$ cat src/rtl/gate_test_pkg.sv
// Shared types and constants for the 3-input gate tester.
package gate_test_pkg;

  localparam int unsigned VEC_W   = 3;
  localparam int unsigned NUM_VEC = 8;
  localparam int unsigned CNT_W   = 4;
  localparam int unsigned ERR_W   = 4;

  localparam logic [NUM_VEC-1:0] NAND3_TRUTH = 8'h7F;
  localparam logic [NUM_VEC-1:0] NOR3_TRUTH  = 8'h01;
  localparam logic [NUM_VEC-1:0] XOR3_TRUTH  = 8'h96;

  typedef enum logic [2:0] {
    IDLE   = 3'd0,
    DRIVE  = 3'd1,
    SETTLE = 3'd2,
    CHECK  = 3'd3,
    DONE   = 3'd4
  } state_t;

  function automatic logic is_last_vec(input logic [VEC_W-1:0] v);
    return v == VEC_W'(NUM_VEC - 1);
  endfunction

endpackage

$ cat src/rtl/gate_settle_timer.sv
// Down-counter that holds a vector for a loaded number of clocks and flags the last one.
module gate_settle_timer
  import gate_test_pkg::*;
(
  input  logic             clk,
  input  logic             rst_n,
  input  logic             load,
  input  logic             en,
  input  logic [CNT_W-1:0] load_val,
  output logic             expire_c
);

  logic [CNT_W-1:0] count;

  always_ff @(posedge clk or negedge rst_n) begin
    if (!rst_n) begin
      count <= '0;
    end else if (load) begin
      count <= load_val;
    end else if (en && count != '0) begin
      count <= count - CNT_W'(1);
    end
  end

  // Final settle cycle: the counter is about to pass through 1.
  assign expire_c = en && (count == CNT_W'(1));

endmodule

$ cat src/rtl/three_input_gate_tester.sv
// Sweeps all 8 a/b/c vectors into a 3-input gate, waits a settle time, and
// checks dut_d against an expected truth table.
module three_input_gate_tester
  import gate_test_pkg::*;
#(
  parameter int unsigned        SETTLE_CYCLES = 2,
  parameter logic [NUM_VEC-1:0] GATE_TRUTH    = NAND3_TRUTH
) (
  input  logic             clk,
  input  logic             rst_n,
  input  logic             start,
  output logic             dut_a,
  output logic             dut_b,
  output logic             dut_c,
  input  logic             dut_d,
  output logic             busy,
  output logic             done,
  output logic             pass,
  output logic [ERR_W-1:0] err_count,
  output logic             fail_valid,
  output logic [VEC_W-1:0] first_fail_vec
);

  state_t           state, state_n;
  logic [VEC_W-1:0] vec, vec_n;
  logic [VEC_W-1:0] drive_vec, drive_n;
  logic [ERR_W-1:0] err_n;
  logic [VEC_W-1:0] ffv_n;
  logic             fv_n, busy_n, done_n, pass_n;
  logic             timer_load, timer_en, expire_c, mismatch;

  gate_settle_timer u_timer (
    .clk      (clk),
    .rst_n    (rst_n),
    .load     (timer_load),
    .en       (timer_en),
    .load_val (CNT_W'(SETTLE_CYCLES)),
    .expire_c (expire_c)
  );

  assign {dut_a, dut_b, dut_c} = drive_vec;

  // State and registered outputs; every output updates from its next value.
  always_ff @(posedge clk or negedge rst_n) begin
    if (!rst_n) begin
      state          <= IDLE;
      vec            <= '0;
      drive_vec      <= '0;
      busy           <= 1'b0;
      done           <= 1'b0;
      pass           <= 1'b0;
      err_count      <= '0;
      fail_valid     <= 1'b0;
      first_fail_vec <= '0;
    end else begin
      state          <= state_n;
      vec            <= vec_n;
      drive_vec      <= drive_n;
      busy           <= busy_n;
      done           <= done_n;
      pass           <= pass_n;
      err_count      <= err_n;
      fail_valid     <= fv_n;
      first_fail_vec <= ffv_n;
    end
  end

  // Next-state logic.
  always_comb begin
    state_n = state;
    unique case (state)
      IDLE:    if (start) state_n = DRIVE;
      DRIVE:   state_n = SETTLE;
      SETTLE:  if (expire_c) state_n = CHECK;
      CHECK:   state_n = is_last_vec(vec) ? DONE : DRIVE;
      DONE:    if (start) state_n = DRIVE;
      default: state_n = IDLE;
    endcase
  end

  // Result bookkeeping and next output values; the vec-7 mismatch lands with DONE.
  always_comb begin
    vec_n      = vec;
    err_n      = err_count;
    fv_n       = fail_valid;
    ffv_n      = first_fail_vec;
    timer_load = 1'b0;
    timer_en   = 1'b0;
    mismatch   = 1'b0;
    unique case (state)
      IDLE, DONE: begin
        if (start) begin
          vec_n = '0;
          err_n = '0;
          fv_n  = 1'b0;
          ffv_n = '0;
        end
      end
      DRIVE:  timer_load = 1'b1;
      SETTLE: timer_en   = 1'b1;
      CHECK: begin
        mismatch = (dut_d != GATE_TRUTH[vec]);
        if (mismatch) begin
          err_n = err_count + ERR_W'(1);
          if (!fail_valid) begin
            fv_n  = 1'b1;
            ffv_n = vec;
          end
        end
        if (!is_last_vec(vec)) vec_n = vec + VEC_W'(1);
      end
      default: ;
    endcase
    busy_n  = (state_n == DRIVE) || (state_n == SETTLE) || (state_n == CHECK);
    done_n  = (state_n == DONE);
    pass_n  = done_n && (err_n == '0);
    drive_n = busy_n ? vec_n : '0;
  end

endmodule

$ cat config.mk
export PLATFORM = asap7
export DESIGN_NAME = three_input_gate_tester
export DESIGN_NICKNAME = d
export VERILOG_FILES = /design/src/rtl/gate_test_pkg.sv /design/src/rtl/gate_settle_timer.sv /design/src/rtl/three_input_gate_tester.sv
export SDC_FILE = /design/constraint.sdc
export NUM_CORES = 1
export LEC_CHECK = 0
export ABC_AREA = 1
export BUFFER_PORTS_ARGS = -buffer_cell BUFx2_ASAP7_75t_R
export CAP_MARGIN = 20
export CELL_PAD_IN_SITES_DETAIL_PLACEMENT = 0
export CELL_PAD_IN_SITES_GLOBAL_PLACEMENT = 1
export CORE_UTILIZATION = 40
export CORNER = WC
export CTS_CLUSTER_DIAMETER = 8
export CTS_CLUSTER_SIZE = 24
export DETAILED_ROUTE_END_ITERATION = 8
export PLACE_DENSITY_LB_ADDON = 0.2
export SLEW_MARGIN = 20
export SYNTH_ARGS = -nofsm -noshare
export SYNTH_HDL_FRONTEND = slang
export SYNTH_SLANG_ARGS = --single-unit
$ cat constraint.sdc
# times in ps, capacitances in fF
create_clock -name clk -period 370 [get_ports clk]
set_input_delay 37 -clock clk [delete_from_list [all_inputs] [get_ports clk]]
set_output_delay 37 -clock clk [all_outputs]
set_load 0.5 [all_outputs]
==> flow_summary.json, run 1 <==
{
  "ir_drop_mv": 2.125,
  "fin_cells": 252,
  "p_per_area_nw_per_um2": 9709,
  "netlist_instances": 140,
  "finalSetupTns_ps": 0,
  "post-route-drc-count": 0,
  "io_buffers": 17,
  "path_buf_inv": 1,
  "outcome": "complete, no violations",
  "clkTransAtPathRegs_ps": 63,
  "drv_cap": 0,
  "cts_inserted_buffers": 3,
  "layout_common_cells": "39 x BUFx2, 29 x INVx1, 23 x DFFASRHQNx1, 23 x TIEHIx1, 13 x NAND2x1",
  "max-clock-path-buffers": 2,
  "cp.required_ps": 419,
  "yosysSeqAreaShare_pct": 45.17,
  "fmax_mhz": 2716,
  "hpwl_um": 240.9,
  "dr_total_vias": 1293,
  "rsz0062_at_grt": "yes",
  "setup_violations": 0,
  "yosysWarnings": 1,
  "fin_nets": 207,
  "r2r_start": "vec[0]$_DFF_PN0_",
  "track_usage_pct": 5.052,
  "cp-start-kind": "flop",
  "critPathMaxFanout": 3,
  "crit_path_max_incr_delay_ps": 114,
  "layout_min_cycle_time_ps": 368.1,
  "grt_first_pass_wirelength_um": 505,
  "final_common_cell": "BUFx2",
  "netlist_area_sq_um": 19.30,
  "dp_cells": 238,
  "worst_path_max_delay_cell": "DFFASRHQNx1",
  "crit_arrival_ps": 417,
  "reg2reg_setup_slack_ps": 2,
  "seq_area_sq_um": 8.719,
  "timing.hold.ws_ps": 10.59,
  "dieArea_sq_um": 80.03,
  "syn-mean-instance-area_sq_um": 0.1379,
  "areaGrowthSynthToFinish_pct": 27.49,
  "drt-pass1-iter-count": 2,
  "max_slew_margin_pct": 64.74,
  "r2r_end": "pass$_DFF_PN0_",
  "rr_worst_depth": 8,
  "hold_class": "primary input to async pin",
  "fp.dieH_um": 8.946,
  "num-fill-cells": 288,
  "final_max_slew_viol_count": 0,
  "h-tree-depth": 1,
  "synthDistinctLibCells": 24,
  "leakagePower_nw": 244.6,
  "grt_start_max_net_pins": 17,
  "critical_path.top_delay_family": "simple AND/OR/NAND/NOR gates",
  "ant_nets": 0,
  "crit_type": "flop to flop",
  "io_pins": 18,
  "finalCritPeriodShare_pct": 99.50,
  "fin_util_pct": 52.75,
  "path_common_cell": "NOR2x1",
  "via_per_inst": 5.131,
  "endpoint_kind": "flop",
  "grt_pass1_vias": 1226,
  "clock-root-buffer": "BUFx2",
  "drt-total-wl_um": 303,
  "gr-total-overflow": 0,
  "clock_sinks": 23,
  "multi_input_area_sq_um": 8.500,
  "clock_skew_ps": 7.576,
  "insertion_delay_ps": 72,
  "hold_viol": 0,
  "fp.dieW_um": 8.946,
  "tightest_slew_ps": 112.8,
  "drt_iter0_drc": 3,
  "cts_tree": "done",
  "n_antenna_cell": 0,
  "initial_core_util_pct": 41.38,
  "gp_congestion": 0.4840,
  "synth_seq_cells": 23,
  "crit_path_cell_trace": "NOR2x2 > NAND3x1 > INVx1 > OAI21x1 > NOR2x1 > AOI21x1 > NAND2x1 > NOR2x1",
  "rows": 25,
  "coreArea_sq_um": 46.66,
  "avgRoutedWirePerCell_um": 1.202,
  "drive_above_1_share_pct": 34.65
}
[worst reg2reg max path, stage delays in order (launching register included)]
cell and delay (ps):
DFFASRHQNx1 114, NOR2x2 31, NAND3x1 43, INVx1 35, OAI21x1 31, NOR2x1 28, AOI21x1 29, NAND2x1 20
NOR2x1 16
[worst max path at each step]
stage,start,endpoint,depth (start not counted)
after floorplan,vec[0]$_DFF_PN0_,first_fail_vec[0]$_DFFE_PN0P_,8
after global placement,vec[1]$_DFF_PN0_,first_fail_vec[1]$_DFFE_PN0P_,7
after detailed placement,vec[1]$_DFF_PN0_,first_fail_vec[1]$_DFFE_PN0P_,7
after CTS,vec[0]$_DFF_PN0_,pass$_DFF_PN0_,8
after global routing,vec[0]$_DFF_PN0_,pass$_DFF_PN0_,8
final,vec[0]$_DFF_PN0_,pass$_DFF_PN0_,8
[synth_stat cells]
cell type / n / share of area (%)
INVx3: 2 / 0.76
AND4x1: 1 / 0.53
NAND2x2: 5 / 3.8
AND3x1: 4 / 1.8
AO21x2: 2 / 1.1
NAND3x1: 3 / 2.5
AOI211x1: 1 / 0.91
INVx2: 3 / 0.91
NOR2x1: 11 / 5.0
AO21x1: 4 / 1.8
BUFx6f: 1 / 0.76
XOR2x2: 1 / 0.83
INVx1: 30 / 6.8
BUFx12f: 1 / 1.4
NAND2x1: 13 / 5.9
OA21x2: 6 / 3.2
OR3x1: 2 / 0.91
NAND3x2: 1 / 1.5
OAI21x1: 11 / 6.6
AND2x2: 6 / 2.7
TIEHIx1: 1 / 0.23
DFFASRHQNx1: 23 / 45
AOI21x1: 7 / 4.2
NOR2x2: 1 / 0.76
[logic make-up (layout without fill, tap and decap cells)]
family | Yosys count | in the layout | synth area share, %
other | 1 | 23 | 0.2266
DFF | 23 | 23 | 45.17
AOI/OAI and AO/OA | 31 | 31 | 17.82
and+or+nand+nor | 47 | 47 | 25.38
buffers and inverters | 37 | 77 | 10.57
xor gates and xnor gates | 1 | 1 | 0.8308
[through the flow]
step	area [sq um]	setup WS [ps]	power, mW
CTS	24.38	-1.206	0.2395
detailed placement	23.43	-2.670	0.2038
floorplan	20.27	-5.741	0.1803
global placement	23.43	3.667	0.2021
finish	24.61	1.865	0.2389
global route	24.61	-14.35	0.2505
[area by class of cell]
| type | instances | area share, % |
|---|---|---|
| multi-input cells | 79 | 34.54 |
| well taps | 50 | 5.924 |
| tie cells | 23 | 4.088 |
| flip-flops and latches | 23 | 35.43 |
| inverters | 35 | 6.694 |
| repair buffers | 38 | 11.61 |
| clock buffers | 4 | 1.718 |
[routing by layer]
layer | wire length, um | vias to the layer above | global-route usage, %
M7 | 0 | - | 0
M6 | 0 | 0 | 0
M5 | 10 | 0 | 2.033
M4 | 25 | 11 | 1.994
M3 | 148 | 51 | 10.05
M2 | 119 | 706 | 10.64
M1 | - | 525 | -
[power by group]
group	switching, mW	total [mW]	internal, mW
Combinational	0.0731	0.129	0.0561
Clock	0.0175	0.0330	0.0155
Sequential	0.0101	0.0766	0.0665
[state kept, by name, summed over array words and instances, names as in the netlist]
name            cells
u_timer.count       4
pass                1
busy                1
err_count           4
first_fail_vec      3
done                1
drive_vec           3
state               2
vec                 3
fail_valid          1
[what timing repair did]
item,in CTS,in global routing
endpoints found under the setup margin,7,7
hold buffers,3,0
setup buffers,4,3
endpoints found under the hold margin,23,0
gates resized for setup,0,1
pin swaps,1,3
Power figures use the tool's default switching activity.
==> inputs of run 2 (changes only) <==
Settings changed: CORE_MARGIN set to 1.2, PLACE_DENSITY_LB_ADDON 0.2 to 0.15.
==> run 2 against run 1 <==
  * Clock skew shrank 0.67 ps
  * Cell area is essentially flat
  * Via count shrank 1.9%
  * Sequential power grew 2%
  * Largest cell class unchanged
  * Largest power group unchanged
==> flow_summary.json, run 2 (synthesized netlist as in run 1, its figures left out) <==
{
  "power_frac_seq_pct": 32.4,
  "reg_top3": "err_count (4), u_timer.count (4)",
  "layout_common_cells": "35 x BUFx2, 30 x INVx1, 23 x DFFASRHQNx1, 23 x TIEHIx1",
  "drt-total-wl_um": 299,
  "final_max_slew_viol_count": 0,
  "grt_start_max_net_pins": 24,
  "fin_cells": 250,
  "crit_type": "flop to flop",
  "crit_path_cell_trace": "NOR2x2 > AOI21x1 > INVx3 > NAND2x2 > NAND2x2 > OA21x2 > NAND2x2 > OAI21x1",
  "cp.required_ps": 414,
  "endpoint_kind": "flop",
  "seq_area_sq_um": 8.719,
  "num-fill-cells": 257,
  "initial_core_util_pct": 41.70,
  "wirelength_m2_um": 119,
  "hpwl_um": 244.7,
  "crit_arrival_ps": 407,
  "coreArea_sq_um": 46.29,
  "clock_skew_ps": 6.907,
  "io_pins": 18,
  "wl_m3_um": 149,
  "drv_cap": 0,
  "dp_cells": 237,
  "cts_inserted_buffers": 3,
  "worst_path_max_delay_cell": "DFFASRHQNx1",
  "insertion_delay_ps": 71,
  "p_int_mw": 0.1399,
  "final_common_cell": "BUFx2",
  "grt_first_pass_wirelength_um": 552,
  "rows": 25,
  "p_switching_mw": 0.1011,
  "post-route-drc-count": 0,
  "layout_min_cycle_time_ps": 363.8,
  "clkPwrFrac_pct": 13.5,
  "finalSetupTns_ps": 0,
  "io_buffers": 17,
  "pwr-share-comb_pct": 54.1,
  "netSwitchingFraction_pct": 41.90,
  "crit_path_max_incr_delay_ps": 119,
  "fin_nets": 205,
  "clock_sinks": 23,
  "setup_slack_ps": 6.196,
  "cts_tree": "done",
  "critPathMaxFanout": 6,
  "n_antenna_cell": 0,
  "clock-root-buffer": "BUFx2",
  "drive_above_1_share_pct": 35.00,
  "path_common_cell": "NAND2x2",
  "grt_pass1_vias": 1287,
  "hold_class": "primary input to flop",
  "max-clock-path-buffers": 2,
  "via_per_inst": 5.072,
  "r2r_start": "vec[0]$_DFF_PN0_",
  "dr_total_vias": 1268,
  "fp.dieH_um": 9.346,
  "cp-start-kind": "flop",
  "outcome": "complete, no violations",
  "multi_input_area_sq_um": 8.631,
  "ir_drop_mv": 1.754,
  "fin_util_pct": 53.20,
  "setup_violations": 0,
  "p_per_area_nw_per_um2": 9793,
  "drt_iter0_drc": 17,
  "clkTransAtPathRegs_ps": 61,
  "top_layer": "M5",
  "drt-pass1-iter-count": 2,
  "tightest_slew_ps": 158.3,
  "gr-total-overflow": 0,
  "ant_nets": 0,
  "leakagePower_nw": 247.8,
  "startpoint": "vec[0]$_DFF_PN0_",
  "avgRoutedWirePerCell_um": 1.196,
  "finalCritPeriodShare_pct": 98.33,
  "track_usage_pct": 4.833,
  "areaGrowthSynthToFinish_pct": 27.57,
  "h-tree-depth": 1,
  "pre_cts_slack_ps": 0.4297,
  "route.m4.wl_um": 21,
  "rsz0062_at_grt": "yes",
  "gp_congestion": 0.4964,
  "worstHoldStart": "start",
  "fp.dieW_um": 9.346,
  "hold_viol": 0,
  "dieArea_sq_um": 87.35,
  "max_slew_margin_pct": 50.52,
  "fmax_mhz": 2749
}
-- run 2: cell count changes in the layout (fill, tap and decap cells not counted) --
cell,change
AND3x1,-1
AND3x2,+1
BUFx2,-4
BUFx3,+2
INVx1,+1
INVx2,-1
INVx3,-1
INVx4,+1
NAND2x1,-2
NAND2x2,+2
-- run 2: timing repair --
action / in CTS / in global routing
hold buffers: 1 / 1
pin swaps: 1 / 3
hold endpoints to repair: 23 / 3
gates resized for setup: 0 / 6
setup endpoints to repair: 7 / 8
setup buffers: 4 / 3
-- run 2: power by group through the flow --
stage / Sequential (mW) / Clock [mW] / Combinational [mW]
floorplan: 0.0809 / 0 / 0.0994
global placement: 0.0801 / 0 / 0.120
detailed placement: 0.0806 / 0 / 0.121
CTS: 0.0783 / 0.0336 / 0.125
global route: 0.0793 / 0.0356 / 0.140
finish: 0.0781 / 0.0326 / 0.130
-- run 2: metal layers --
layer	GRT usage [%]	vias up
M7	0	-
M6	0	0
M5	1.456	0
M4	1.958	12
M3	9.800	45
M2	10.25	690
M1	-	521
-- run 2: area by class of cell --
cell class              instances  area share [%]
flip-flops and latches         23           35.41
clock buffers                   4           1.717
repair buffers                 36           11.13
inverters                      35           6.690
tie cells                      23           4.085
well taps                      50           5.921
multi-input cells              79           35.05
-- run 2: metrics by stage --
step / total power [mW] / hold slack, ps / instance area (sq um)
global placement: 0.2000 / 71.12 / 23.36
global route: 0.2551 / 13.60 / 24.63
detailed placement: 0.2015 / 71.66 / 23.36
finish: 0.2412 / 16.28 / 24.63
floorplan: 0.1803 / 8.752 / 20.27
CTS: 0.2369 / 0.7761 / 24.14
-- run 2: path summary, 6_finish.rpt --
| check | end | slack, ps | depth (start not counted) |
|---|---|---|---|
| hold / removal | done$_DFF_PN0_ | 16 | 4 |
| setup / recovery | first_fail_vec[0]$_DFFE_PN0P_ | 6 | 8 |
| hold reg to reg | fail_valid$_DFFE_PN0P_ | 84 | 1 |
| max in group asynchronous | drive_vec[2]$_DFF_PN0_ | 303 | 3 |
| setup reg to reg | first_fail_vec[0]$_DFFE_PN0P_ | 6 | 8 |
| min in group asynchronous | err_count[2]$_DFF_PN0_ | 24 | 3 |
-- run 2: worst max-delay path, delay by kind of cell (launching register included) --
kind                   cells  cell delay, ps
AOI/OAI and AO/OA          3             102
buffers and inverters      1              20
and+or+nand+nor            4              93
DFF                        1             119
